## src/rtl/bram_stream_reader.sv

```systemverilog
// bram_stream_reader: streams a burst of words out of a dual-port block RAM.
// Drives the RAM read port, absorbs the one-cycle read latency through a
// 2-entry output buffer, and forwards same-cycle write data on an address
// collision so the stream observes write-first behaviour.
//
// state   | meaning
// --------+---------------------------------------------------------------
// IDLE    | waiting for START; BUSY=0
// RUN     | issuing reads while words remain and the buffer has credit
// FLUSH   | all reads issued; drain in-flight and buffered words, pulse DONE
module bram_stream_reader #(
  parameter int ADDR_WIDTH = 8,
  parameter int DATA_WIDTH = 32
) (
  input  logic                  CLK,
  input  logic                  RST,
  input  logic                  START,
  input  logic [ADDR_WIDTH-1:0] BASE,
  input  logic [ADDR_WIDTH:0]   LEN,
  output logic                  BUSY,
  output logic                  DONE,
  output logic                  RAM_RE,
  output logic [ADDR_WIDTH-1:0] RAM_RD_ADDR,
  input  logic [DATA_WIDTH-1:0] RAM_DO,
  input  logic                  RAM_WE,
  input  logic [ADDR_WIDTH-1:0] RAM_WR_ADDR,
  input  logic [DATA_WIDTH-1:0] RAM_DI,
  output logic                  OUT_VALID,
  input  logic                  OUT_READY,
  output logic [DATA_WIDTH-1:0] OUT_DATA
);

  localparam logic [1:0] S_IDLE  = 2'd0;
  localparam logic [1:0] S_RUN   = 2'd1;
  localparam logic [1:0] S_FLUSH = 2'd2;

  localparam logic [ADDR_WIDTH-1:0] ADDR_ONE = {{(ADDR_WIDTH-1){1'b0}}, 1'b1};
  localparam logic [ADDR_WIDTH:0]   REM_ONE  = {{ADDR_WIDTH{1'b0}}, 1'b1};

  logic [1:0]            state_q, state_d;
  logic [ADDR_WIDTH-1:0] addr_q, addr_d;
  logic [ADDR_WIDTH:0]   rem_q, rem_d;
  logic [1:0]            occ_q, occ_d;
  logic                  inflight_q, inflight_d;
  logic                  fwd_q, fwd_d;
  logic [DATA_WIDTH-1:0] fwd_data_q, fwd_data_d;
  logic [DATA_WIDTH-1:0] mem_q [2];
  logic [DATA_WIDTH-1:0] mem_d [2];
  logic                  rd_ptr_q, rd_ptr_d;
  logic                  wr_ptr_q, wr_ptr_d;
  logic                  done_q, done_d;

  logic                  pop;
  logic                  push;
  logic [2:0]            credit_use;

  assign OUT_VALID   = (occ_q != 2'd0);
  assign OUT_DATA    = mem_q[rd_ptr_q];
  assign BUSY        = (state_q != S_IDLE);
  assign DONE        = done_q;
  assign RAM_RD_ADDR = addr_q;
  assign pop         = OUT_VALID && OUT_READY;
  assign push        = inflight_q;

  // Slots claimed by buffered plus in-flight words, after this cycle's pop.
  assign credit_use = {1'b0, occ_q} + {2'b00, inflight_q} - {2'b00, pop};
  assign RAM_RE     = (state_q == S_RUN) && (rem_q != '0) && (credit_use < 3'd2);

  // Output buffer: capture returning (or forwarded) data, advance head on pop.
  always_comb begin
    mem_d    = mem_q;
    wr_ptr_d = wr_ptr_q;
    rd_ptr_d = rd_ptr_q;
    occ_d    = occ_q;
    if (push) begin
      mem_d[wr_ptr_q] = fwd_q ? fwd_data_q : RAM_DO;
      wr_ptr_d        = ~wr_ptr_q;
    end
    if (pop) begin
      rd_ptr_d = ~rd_ptr_q;
    end
    case ({push, pop})
      2'b10:   occ_d = occ_q + 2'd1;
      2'b01:   occ_d = occ_q - 2'd1;
      default: occ_d = occ_q;
    endcase
  end

  // Sequencing FSM, address/remaining counters and collision snoop.
  always_comb begin
    state_d    = state_q;
    addr_d     = addr_q;
    rem_d      = rem_q;
    done_d     = 1'b0;
    inflight_d = RAM_RE;
    fwd_d      = RAM_RE && RAM_WE && (RAM_WR_ADDR == RAM_RD_ADDR);
    fwd_data_d = RAM_DI;
    case (state_q)
      S_IDLE: begin
        if (START) begin
          addr_d  = BASE;
          rem_d   = LEN;
          state_d = (LEN != '0) ? S_RUN : S_FLUSH;
        end
      end
      S_RUN: begin
        if (RAM_RE) begin
          addr_d = addr_q + ADDR_ONE;
          rem_d  = rem_q - REM_ONE;
          if (rem_q == REM_ONE) begin
            state_d = S_FLUSH;
          end
        end
      end
      S_FLUSH: begin
        // DONE is registered one cycle ahead of the drained condition so it
        // lands on the first empty cycle; BUSY drops together with it.
        if (done_q) begin
          state_d = S_IDLE;
        end else if (!inflight_q && (occ_d == 2'd0)) begin
          done_d = 1'b1;
        end
      end
      default: state_d = S_IDLE;
    endcase
  end

  // State registers; reset abandons any burst and drops buffered data.
  always_ff @(posedge CLK or posedge RST) begin
    if (RST) begin
      state_q    <= S_IDLE;
      addr_q     <= '0;
      rem_q      <= '0;
      occ_q      <= 2'd0;
      inflight_q <= 1'b0;
      fwd_q      <= 1'b0;
      fwd_data_q <= '0;
      mem_q      <= '{default: '0};
      rd_ptr_q   <= 1'b0;
      wr_ptr_q   <= 1'b0;
      done_q     <= 1'b0;
    end else begin
      state_q    <= state_d;
      addr_q     <= addr_d;
      rem_q      <= rem_d;
      occ_q      <= occ_d;
      inflight_q <= inflight_d;
      fwd_q      <= fwd_d;
      fwd_data_q <= fwd_data_d;
      mem_q      <= mem_d;
      rd_ptr_q   <= rd_ptr_d;
      wr_ptr_q   <= wr_ptr_d;
      done_q     <= done_d;
    end
  end

endmodule
```

## config.mk

```make
export PLATFORM = asap7
export DESIGN_NAME = bram_stream_reader
export DESIGN_NICKNAME = d
export VERILOG_FILES = /design/src/rtl/bram_stream_reader.sv
export SDC_FILE = /design/constraint.sdc
export NUM_CORES = 1
export LEC_CHECK = 0
export ABC_AREA = 1
export BUFFER_PORTS_ARGS = -buffer_cell BUFx2_ASAP7_75t_R
export CORE_MARGIN = 3
export CORE_UTILIZATION = 50
export CORNER = TC
export CTS_CLUSTER_DIAMETER = 10
export DETAILED_ROUTE_END_ITERATION = 12
export PLACE_DENSITY = 0.76
export SKIP_CTS_REPAIR_TIMING = 1
export SLEW_MARGIN = 25
export SYNTH_ARGS = -nofsm -noshare
export SYNTH_HDL_FRONTEND = slang
export SYNTH_SLANG_ARGS = --single-unit
```

## constraint.sdc

```tcl
# times in ps, capacitances in fF
create_clock -name CLK -period 400 [get_ports CLK]
set_input_delay 0 -clock CLK [delete_from_list [all_inputs] [get_ports CLK]]
set_output_delay 0 -clock CLK [all_outputs]
set_load 1 [all_outputs]
```

Word-level counts from Yosys, hierarchy flattened
Index checks and enable logic that the tools add are counted.
{"block": "op_classes", "n_addsub": 6, "magnitude_cmp": 4, "eq_ne": 10, "muxes": 23, "n_bitwise": 4, "reduce_logical": 17}
{"op": "$mux 32", "count": 5}
{"op": "$bwmux 64", "count": 1}
{"op": "$demux 32 s1", "count": 1}
{"op": "$mux 9", "count": 2}
{"op": "$pmux 9 s2", "count": 1}
{"op": "$reduce_bool 9->1", "count": 2}
{"op": "$mux 8", "count": 2}
{"op": "$pmux 8 s2", "count": 1}
{"op": "$mux 2", "count": 5}
{"op": "$eq 9x1->1 const B", "count": 1}
{"op": "$sub 9x1->9 const B", "count": 1}
{"op": "$add 8x1->8 const B", "count": 1}
{"op": "$eq 8x8->1", "count": 1}
{"op": "$logic_and 1x1->1", "count": 7}
{"op": "$ne 2x2->1 const B", "count": 3}
{"op": "$pmux 2 s3", "count": 1}
{"op": "$reduce_bool 2->1", "count": 3}
{"op": "$eq 2x1->1 const B", "count": 2}
{"op": "$eq 2x2->1 const B", "count": 2}
{"op": "$ge 2x2->1 const B", "count": 2}
{"op": "$logic_not 2->1", "count": 2}
{"op": "$not 1->2", "count": 2}
{"op": "$pmux 2 s2", "count": 1}
{"op": "$reduce_and 4->1", "count": 1}
{"op": "11 further kinds", "count": 14}
{"block": "totals", "register_bits": 122, "in_bits": 94, "out_inout_bits": 44, "word_cells": 76}

Depth between registers and ports, before layout
Gate-level depths: netlist of the first run.
{"block": "logic_depth", "ltp_word": 9, "depth_mapped": 9, "ltp_nobuf": 8}

Worst setup path before layout of the first run
Ideal clock, no wire load.
{"block": "synth_timing", "path_kind": "reg2reg", "startpoint": "register rem_q[0]", "endpoint": "register addr_q[0] (netlist: RAM_RD_ADDR[0])", "setup_time_ps": 26.7, "arrival_time_ps": 251.3, "t_required_ps": 373.3, "path_slack_ps": 122.0, "path_stages_with_launch": 9, "n_path_buf": 1, "period_less_slack_ps": 278.0, "path_cell_list": "DFFASRHQNx1 > NAND2x2 > NOR2x2 > NAND2x1 > NOR2x1 > OAI21x1 > NAND2x2 > BUFx3 > OAI21x1"}
{"block": "synth_via", "elab_chain_len": 5}
{"element": "start, declared", "line_no": "42", "text": "logic [ADDR_WIDTH:0] rem_q, rem_d;"}
{"element": "start signal, assigned", "line_no": "145", "text": "rem_q <= rem_d;"}
{"element": "$reduce_bool 9->1", "line_no": "67", "text": "assign RAM_RE = (state_q == S_RUN) && (rem_q != '0) && (credit_use < 3'd2);"}
{"element": "$logic_and 1x1->1 (2 in series)", "line_no": "67"}
{"element": "$ne 2x2->1 (no line)"}
{"element": "$reduce_and 3->1 (no line)"}
{"element": "end signal, assigned", "line_no": "144", "text": "addr_q <= addr_d;"}
{"element": "end, declared", "line_no": "41", "text": "logic [ADDR_WIDTH-1:0] addr_q, addr_d;"}
No other way between the ends.
A chain may end at the register's enable or synchronous reset.

Final worst setup path of the first run
{"block": "layout_timing", "startpoint": "register rd_ptr_q", "endpoint": "output port OUT_DATA[1]"}
{"block": "layout_via", "elab_chain_len": 4}
{"element": "start, declared", "line_no": "49", "text": "logic rd_ptr_q, rd_ptr_d;"}
{"element": "start signal, assigned", "line_no": "151", "text": "rd_ptr_q <= rd_ptr_d;"}
{"element": "$not 1->2 (not written as such)", "line_no": "58", "text": "assign OUT_DATA = mem_q[rd_ptr_q];"}
{"element": "$mux 32 (not written as such) (3 in series)", "line_no": "58"}
{"element": "end, declared", "line_no": "30", "text": "output logic [DATA_WIDTH-1:0] OUT_DATA"}
No other way between the ends. The select of a mux whose other input is x is not followed.

==> results of run 1 <==
tightest hold or removal path, delay by kind of cell:
family	cells	cell delay (ps)
buffers and inverters	3	49
state kept, by name, summed over array words and instances (netlist names):
signal and flops:
rd_ptr_q 1, wr_ptr_q 1, occ_q 2, fwd_data_q 32
inflight_q 1, state_q 2, RAM_RD_ADDR 8, mem_q 64
fwd_q 1, DONE 1, rem_q 9
metal layers:
layer	share of wire	GRT usage	up-vias	routed length, um
M1	-	-	2825	-
M2	0.34	0.127	3723	725
M3	0.47	0.106	442	1010
M4	0.14	0.0406	82	298
M5	0.053	0.0281	0	115
M6	0	0	0	0
M7	0	0	-	0
cell type report:
class,count,area share
Inverter,63,0.0218
Tie cell,122,0.0416
Timing Repair Buffer,350,0.203
Clock inverter,5,0.00318
Clock buffer,25,0.0352
Multi-Input combinational cell,418,0.312
Tap cell,98,0.0223
Sequential cell,122,0.361
cells in the mapped netlist (all sizes together):
cell | instances | area share
AND2 | 5 | 0.0048
AND3 | 4 | 0.0038
AND4 | 2 | 0.0022
AO21 | 136 | 0.13
AOI21 | 9 | 0.011
AOI22 | 1 | 0.0016
BUF | 35 | 0.030
DFFASRHQN | 122 | 0.50
INV | 63 | 0.030
NAND2 | 43 | 0.042
NAND3 | 5 | 0.0087
NOR2 | 149 | 0.14
NOR3 | 3 | 0.0052
OA21 | 13 | 0.014
OA22 | 1 | 0.0016
OAI21 | 22 | 0.028
OAI22 | 2 | 0.0032
OR2 | 1 | 0.00095
OR3 | 4 | 0.0038
OR4 | 1 | 0.0011
TIEHI | 1 | 0.00048
XNOR2 | 3 | 0.0052
XOR2 | 14 | 0.024
worst max path at each step:
stage,slack [ps],to,start,depth (start not counted)
after floorplan,72,DONE,RST,1
after global placement,82,rem_q[5],state_q[0],8
after detailed placement,77,rem_q[5],state_q[0],8
after CTS,77,OUT_DATA[4],rd_ptr_q,4
after global routing,45,OUT_DATA[0],rd_ptr_q,4
final,50,OUT_DATA[1],rd_ptr_q,4
power by group through the flow:
stage	combinational [W]	sequential (W)	clock, W
after floorplan	0.000708	0.000625	0
after global placement	0.000853	0.000642	0
after detailed placement	0.000859	0.000644	0
after CTS	0.000862	0.000638	0.000378
after global routing	0.000969	0.000648	0.000392
final	0.000918	0.000639	0.000374
cell families after synthesis:
logic type      count (synthesis)  synth area share
flops                         122             0.504
buf+inv                        98            0.0597
compound gates                184             0.190
simple gates                  217             0.216
xor+xnor                       17            0.0297
other cells                     1          0.000477
per-stage QoR:
step / cell area (um2) / util
CTS: 114 / 0.636
global placement: 109 / 0.608
floorplan: 97.1 / -
finish: 128 / 0.718
detailed placement: 109 / 0.608
global route: 128 / 0.718
cells in the final DEF (no fill, tap or decap), types with 3 or more instances in the layout:
master       instances
NOR3x1               3
TIEHIx1            122
XNOR2x2              3
NAND2x1             41
INVx1               61
XOR2x2              14
BUFx8                3
NAND3x1              5
INVx3                4
OR3x1                4
BUFx10              19
OA21x2              13
NOR2x1             147
AND3x1               4
BUFx6f               5
AOI21x1              9
OAI21x1             22
AND2x2               5
BUFx3                5
BUFx2              342
AO21x1             136
DFFASRHQNx1        122
==> results.sh, run 1 <==
export IMPL_clkLatencyLatePin_ps=82
export IMPL_critPathLaunchType="register"
export IMPL_worstMarginPinSlew_ps=201
export IMPL_num_rows=49
export IMPL_core_area_um2=179
export IMPL_numCtsBuffers=17
export IMPL_ys_seq_area_frac=0.504
export IMPL_clockPowerShare=0.194
export IMPL_crit_path_end_kind="output pin"
export IMPL_violations="negative hold slack"
export IMPL_clk_pin_slew_ps=14
export IMPL_grt_setup_unrepaired="false"
export IMPL_whs_path_depth=3
export IMPL_rrSetupSlack_ps=58
export IMPL_r2r_end="rem_q[7]"
export IMPL_reg2regPathDepth=9
export IMPL_cts_num_sinks=122
export IMPL_hold_path_end="fwd_data_q[1]"
export IMPL_worstSetupPathType="reg2out"
export IMPL_status="finished, violations left"
export IMPL_drt_iter0_markers=205
export IMPL_power_density_nw_per_um2=15100
export IMPL_via_per_inst=5.88
export IMPL_finalCritPeriodShare=0.874
export IMPL_io_buffer_count=137
export IMPL_combPwrFrac=0.475
export IMPL_nNetsFinal=1188
export IMPL_wl_per_cell_um=1.79
export IMPL_finalPower_w=0.00193
export IMPL_clk_path_buf_depth=2
export IMPL_whs_ps=-47.0
export IMPL_critical_path_max_stage_delay_ps=94
export IMPL_slowest_stage="DFFASRHQNx1"
export IMPL_die_w_um=19.5
export IMPL_die_h_um=19.5
export IMPL_seq_area_um2=46.2
export IMPL_required_ps=400
export IMPL_dp_cells=971
export IMPL_setup_viol=0
export IMPL_drtPass1Iterations=4
export IMPL_hp_start="RAM_DI[1]"
export IMPL_num_vias=7072
export IMPL_seqPwrFrac=0.331
export IMPL_ctsHtreeMaxLevel=4
export IMPL_path_cells="BUFx6f -> NOR2x1 -> AO21x1 -> BUFx2"
export IMPL_worstPathMaxFanout=57
export IMPL_syn_cell_area_um2=91.8
export IMPL_finalMaxSlewViolations=0
export IMPL_syn_to_final_growth_pct=39.8
export IMPL_hpwl_um=1480
export IMPL_grt_pass1_vias=5583
export IMPL_grtUsageTotal=0.0609
export IMPL_max_freq_ghz=2.86
export IMPL_cts_root_buffer="BUFx4"
export IMPL_cap_violations=0
export IMPL_grt_pass1_wl_um=2980
export IMPL_r2r_start="state_q[0]"
export IMPL_cellLeakagePower_nw=86.1
export IMPL_overflow=0
export IMPL_synth_cells=639
export IMPL_crit_family="flip-flops"
export IMPL_fill_cells=869
export IMPL_ant_nets=0
export IMPL_pre_cts_slack_ps=77.3
export IMPL_io_pins=138
export IMPL_skew_ps=5.21
export IMPL_drc=0
export IMPL_hold_class="in2reg"
export IMPL_routed_wl_um=2150
export IMPL_cp_data_arrival_time_ps=350
export IMPL_switching_share=0.377
export IMPL_path_buf_inv=2
export IMPL_cts_tree="built"
export IMPL_final_cells=1203
export IMPL_synth_avg_cell_area_um2=0.144
export IMPL_hold_viol_final=56
export IMPL_multiInputGateArea_um2=40.0
export IMPL_synth_warnings=1
export IMPL_drive_gt1_frac=0.383
export IMPL_grt_max_degree=80
export IMPL_finalSetupTns_ps=0
export IMPL_start_util=0.514
export IMPL_p_switching_w=0.000729
export IMPL_fin_ws_ps=50.4
export IMPL_diodes=0
export IMPL_dieArea_um2=382
export IMPL_p_int_w=0.00120
export IMPL_slew_headroom=0.371
export IMPL_worst_ir_drop_vdd_mv=5.48
export IMPL_post_route_min_period_ps=350
export IMPL_ys_seq_elements=122
export IMPL_synth_cell_types=28
export IMPL_gp_congestion=0.527
(Power assumes the default switching activity.)
==> run 2, diff against run 1 <==
==> constraint.sdc (replaced) <==
# times in ps, capacitances in fF
create_clock -name CLK -period 400 [get_ports CLK]
set_input_delay 20 -clock CLK [delete_from_list [all_inputs] [get_ports CLK]]
set_output_delay 20 -clock CLK [all_outputs]
set_load 1 [all_outputs]
==> run 2 against run 1 <==
Net effect: the flow still finishes with violations (negative hold slack); sequential share of layout area fell by 0.15 points; core utilization rose by 0.29 points; worst hold slack improved by 20 ps; final area rose by 0.41%; first-iteration DRC count fell by 23%; critical path depth did not move; clock power barely moved; register-to-register slack improved by 13 ps.
==> results.sh, run 2 (synthesis gave the netlist of run 1 again) <==
export IMPL_routed_wl_um=2210
export IMPL_critPathLaunchType="register"
export IMPL_required_ps=380
export IMPL_grt_setup_unrepaired="false"
export IMPL_crit_family="flip-flops"
export IMPL_r2r_start="state_q[0]"
export IMPL_whs_ps=-27.0
export IMPL_cts_root_buffer="BUFx4"
export IMPL_cts_tree="built"
export IMPL_syn_to_final_growth_pct=40.3
export IMPL_p_switching_w=0.000732
export IMPL_grtUsagem2=0.127
export IMPL_grt_use_m4=0.0442
export IMPL_num_vias=7090
export IMPL_wl_m2_um=738
export IMPL_worst_ir_drop_vdd_mv=5.50
export IMPL_grt_max_degree=65
export IMPL_largest_register_ffs=64
export IMPL_clk_path_buf_depth=2
export IMPL_slew_headroom=0.339
export IMPL_startpoint="rd_ptr_q"
export IMPL_clockPowerShare=0.198
export IMPL_hold_path_end="fwd_data_q[11]"
export IMPL_finalCritPeriodShare=0.855
export IMPL_clkLatencyLatePin_ps=82
export IMPL_finalPower_w=0.00191
export IMPL_final_cell_mix="341 x BUFx2, 147 x NOR2x1, 136 x AO21x1"
export IMPL_post_route_min_period_ps=342
export IMPL_layout_commonest_cell="BUFx2"
export IMPL_drc=0
export IMPL_crit_path_end_kind="output pin"
export IMPL_rrSetupSlack_ps=72
export IMPL_pre_cts_slack_ps=72.0
export IMPL_cellLeakagePower_nw=87.6
export IMPL_start_util=0.514
export IMPL_fill_cells=884
export IMPL_via_per_inst=5.88
export IMPL_status="finished, violations left"
export IMPL_critical_path_max_stage_delay_ps=83
export IMPL_power_density_nw_per_um2=14800
export IMPL_cp_data_arrival_time_ps=322
export IMPL_drive_gt1_frac=0.384
export IMPL_setup_viol=0
export IMPL_hold_class="in2reg"
export IMPL_m3WireLength_um=1060
export IMPL_ant_nets=0
export IMPL_multiInputGateArea_um2=40.0
export IMPL_io_pins=138
export IMPL_hpwl_um=1500
export IMPL_grt_pass1_vias=5569
export IMPL_dieArea_um2=382
export IMPL_largest_registers="mem_q (64), fwd_data_q (32), rem_q (9)"
export IMPL_hp_start="RAM_DI[11]"
export IMPL_finalSetupTns_ps=0
export IMPL_grtUsageTotal=0.0618
export IMPL_seqPwrFrac=0.334
export IMPL_core_area_um2=179
export IMPL_m4_wirelength_um=289
export IMPL_numCtsBuffers=17
export IMPL_finalMaxSlewViolations=0
export IMPL_path_cells="BUFx6f -> NOR2x1 -> AO21x1 -> BUFx2"
export IMPL_die_h_um=19.5
export IMPL_fin_ws_ps=58.2
export IMPL_worstSetupPathType="reg2out"
export IMPL_overflow=0
export IMPL_busiest_layer="M2"
export IMPL_io_buffer_count=137
export IMPL_path_buf_inv=2
export IMPL_max_freq_ghz=2.93
export IMPL_num_rows=49
export IMPL_combPwrFrac=0.468
export IMPL_top_register="mem_q"
export IMPL_die_w_um=19.5
export IMPL_worstMarginPinSlew_ps=212
export IMPL_gp_congestion=0.529
export IMPL_whs_path_depth=3
export IMPL_hold_viol_final=20
export IMPL_drtPass1Iterations=4
export IMPL_seq_area_um2=46.2
export IMPL_skew_ps=4.72
export IMPL_r2r_end="RAM_RD_ADDR[5]"
export IMPL_use_m3=0.107
export IMPL_cap_violations=0
export IMPL_cts_num_sinks=122
export IMPL_worstPathMaxFanout=60
export IMPL_p_int_w=0.00118
export IMPL_clk_pin_slew_ps=14
export IMPL_wl_per_cell_um=1.84
export IMPL_switching_share=0.384
export IMPL_violations="negative hold slack"
export IMPL_nNetsFinal=1189
export IMPL_ctsHtreeMaxLevel=4
export IMPL_slowest_stage="DFFASRHQNx1"
export IMPL_reg2regPathDepth=8
export IMPL_grt_pass1_wl_um=3000
export IMPL_diodes=0
export IMPL_drt_iter0_markers=158
==> run 2: changes by cell type in the layout (fill, tap and decap cells not counted), sizes merged <==
cell,delta
INV,+4
BUF,-1
==> run 2: routing by layer <==
layer	vias up	part of all wire
M1	2829	-
M2	3756	0.33
M3	414	0.48
M4	89	0.13
M5	2	0.058
M6	0	0
M7	-	0
==> run 2: worst max-delay path by stage <==
stage               depth (start not counted)             end
floorplan                                   1            DONE
global route                                4     OUT_DATA[4]
CTS                                         6          RAM_RE
finish                                      4     OUT_DATA[1]
global placement                            8  RAM_RD_ADDR[5]
detailed placement                          8  RAM_RD_ADDR[0]
==> run 2: metrics by stage <==
step	area [um2]	hold WS [ps]	cells	util
floorplan	97.1	9.62	760	-
global placement	108	25.5	970	0.607
detailed placement	108	25.6	970	0.607
CTS	113	-64.3	1002	0.635
global route	129	-33.2	1206	0.721
finish	129	-27.0	1206	0.721
==> run 2: layout make-up <==
type                    instances  share of cell area
repair buffers                351               0.206
clock buffers                  23              0.0332
flip-flops and latches        122               0.359
well taps                      98              0.0222
inverters                      63              0.0217
tie cells                     122              0.0414
multi-input cells             418               0.311
clock inverters                 9             0.00577
==> run 2: tightest hold or removal path, cell delays in order <==
cell	delay (ps)
BUFx2	15
BUFx2	17
BUFx2	17
==> run 2: power groups by stage <==
stage                     registers [W]  clock network [W]  logic (W)
after detailed placement       0.000642                  0   0.000857
final                          0.000637           0.000377   0.000893
after global placement         0.000641                  0   0.000850
after CTS                      0.000636           0.000381   0.000859
after global routing           0.000645           0.000394   0.000945
after floorplan                0.000625                  0   0.000708
==> run 3, diff against run 2 <==
--- a/config.mk
+++ b/config.mk
@@ -6,15 +6,14 @@
 export NUM_CORES = 1
 export LEC_CHECK = 0
 export ABC_AREA = 1
-export BUFFER_PORTS_ARGS = -buffer_cell BUFx2_ASAP7_75t_R
 export CORE_MARGIN = 3
 export CORE_UTILIZATION = 50
 export CORNER = TC
 export CTS_CLUSTER_DIAMETER = 10
 export DETAILED_ROUTE_END_ITERATION = 12
-export PLACE_DENSITY = 0.76
+export DONT_BUFFER_PORTS = 1
+export PLACE_DENSITY = 0.7
 export SKIP_CTS_REPAIR_TIMING = 1
-export SLEW_MARGIN = 25
 export SYNTH_ARGS = -nofsm -noshare
 export SYNTH_HDL_FRONTEND = slang
 export SYNTH_SLANG_ARGS = --single-unit
==> run 3 against run 2 <==
Net effect: the run still ends with negative hold slack unresolved; first-iteration DRC count fell by 1.9%; final area decreased by 9.2%; combinational power shrank 2%; die area did not move; setup slack lost 9.6 ps.
==> results.sh, run 3 (synthesis gave the netlist of run 1 again) <==
export IMPL_status="finished, violations left"
export IMPL_violations="negative hold slack"
export IMPL_slowest_stage="DFFASRHQNx1"
export IMPL_critical_path_max_stage_delay_ps=75
export IMPL_finalCritPeriodShare=0.878
export IMPL_post_route_min_period_ps=351
export IMPL_clkLatencyLatePin_ps=85
export IMPL_max_freq_ghz=2.85
export IMPL_cts_root_buffer="BUFx4"
export IMPL_cap_violations=0
export IMPL_worstSetupPathType="reg2reg"
export IMPL_cellLeakagePower_nw=75.4
export IMPL_cp_data_arrival_time_ps=425
export IMPL_hold_viol_final=70
export IMPL_slew_headroom=0.618
export IMPL_reg2regPathDepth=10
export IMPL_largest_registers="mem_q (64), fwd_data_q (32), rem_q (9)"
export IMPL_die_h_um=19.5
export IMPL_io_pins=138
export IMPL_skew_ps=8.25
export IMPL_hold_path_end="fwd_data_q[29]"
export IMPL_wl_per_cell_um=2.01
export IMPL_dieArea_um2=382
export IMPL_r2r_start="rem_q[0]"
export IMPL_setup_viol=0
export IMPL_hpwl_um=1480
export IMPL_drt_iter0_markers=155
export IMPL_numCtsBuffers=17
export IMPL_grtUsageTotal=0.0606
export IMPL_ctsHtreeMaxLevel=4
export IMPL_seq_area_um2=46.2
export IMPL_via_per_inst=6.17
export IMPL_layout_commonest_cell="BUFx2"
export IMPL_final_cells=1042
export IMPL_nNetsFinal=1025
export IMPL_multiInputGateArea_um2=40.0
export IMPL_grt_max_degree=65
export IMPL_rrSetupSlack_ps=49
export IMPL_critPathLaunchType="register"
export IMPL_worstMarginPinSlew_ps=122
export IMPL_core_area_um2=179
export IMPL_fin_ws_ps=48.6
export IMPL_wl_m2_um=670
export IMPL_finalMaxSlewViolations=0
export IMPL_io_buffer_count=0
export IMPL_gp_congestion=0.540
export IMPL_dp_cells=834
export IMPL_syn_to_final_growth_pct=27.4
export IMPL_start_util=0.514
export IMPL_m4_wirelength_um=321
export IMPL_routed_wl_um=2100
export IMPL_power_density_nw_per_um2=16400
export IMPL_cts_num_sinks=122
export IMPL_hold_class="in2reg"
export IMPL_hp_start="RAM_DI[29]"
export IMPL_cts_tree="built"
export IMPL_highest_layer="M5"
export IMPL_crit_path_end_kind="register"
export IMPL_largest_register_ffs=64
export IMPL_diodes=0
export IMPL_num_vias=6426
export IMPL_grt_setup_unrepaired="false"
export IMPL_path_cells="NAND2x2 -> NOR2x2 -> NAND2x1 -> NOR2x1 -> OAI21x1 -> NAND2x2 -> BUFx3 -> NAND2x1 -> OAI21x1 -> BUFx2"
export IMPL_ant_nets=0
export IMPL_overflow=0
export IMPL_worstPathMaxFanout=13
export IMPL_r2r_end="rem_q[3]"
export IMPL_finalSetupTns_ps=0
export IMPL_num_rows=49
export IMPL_fill_cells=914
export IMPL_clk_pin_slew_ps=15
export IMPL_whs_ps=-65.3
export IMPL_die_w_um=19.5
export IMPL_drtPass1Iterations=3
export IMPL_clk_path_buf_depth=2
export IMPL_required_ps=474
export IMPL_grt_pass1_vias=5219
export IMPL_final_cell_mix="175 x BUFx2, 147 x NOR2x1, 136 x AO21x1"
export IMPL_worst_ir_drop_vdd_mv=4.63
export IMPL_drive_gt1_frac=0.278
export IMPL_drc=0
export IMPL_m3WireLength_um=962
export IMPL_pre_cts_slack_ps=67.4
export IMPL_top_register="mem_q"
export IMPL_whs_path_depth=1
export IMPL_grt_pass1_wl_um=2900
==> run 3: worst max-delay path by stage <==
stage	cells past startpoint	slack, ps	endpoint	startpoint
floorplan	1	52	DONE	RST
global placement	8	76	rem_q[3]	state_q[0]
detailed placement	8	67	rem_q[2]	state_q[0]
CTS	5	63	RAM_RE	state_q[1]
global route	10	36	rem_q[3]	rem_q[0]
finish	10	49	rem_q[3]	rem_q[0]
==> run 3: worst max-delay path, delay by kind of cell (launching register included) <==
kind	cells	cell delay (ps)
AO/OA/AOI/OAI	2	39
flip-flops	1	75
buffers and inverters	2	67
AND/OR/NAND/NOR	6	156
==> run 3: per-stage QoR <==
stage / instance area [um2] / util / total power (W)
2_1_floorplan: 97.1 / - / 0.00133
3_3_place_gp: 98.5 / 0.551 / 0.00139
3_5_place_dp: 98.5 / 0.551 / 0.00140
4_1_cts: 104 / 0.582 / 0.00181
5_1_grt: 117 / 0.655 / 0.00200
6_report: 117 / 0.655 / 0.00192
==> run 3: final cells by class <==
cell class,instances,share of cell area
sequential,122,0.396
inverter,63,0.0239
multi-input combinational,418,0.342
clock buffer,25,0.0418
tap,98,0.0244
clock inverter,7,0.00511
timing repair buffer,187,0.121
tie,122,0.0456
==> run 3: layer usage <==
metal / GRT usage / vias to the layer above
M1: - / 2501
M2: 0.115 / 3438
M3: 0.105 / 387
M4: 0.0483 / 100
M5: 0.0332 / 0
M6: 0 / 0
M7: 0 / -
==> run 3: where the power goes <==
group	leakage (nW)	internal (W)	switching (W)
Combinational	46.6	0.000418	0.000460
Clock	7.90	0.000257	0.000152
Sequential	20.9	0.000515	0.000118
Total	75.4	0.00119	0.000730
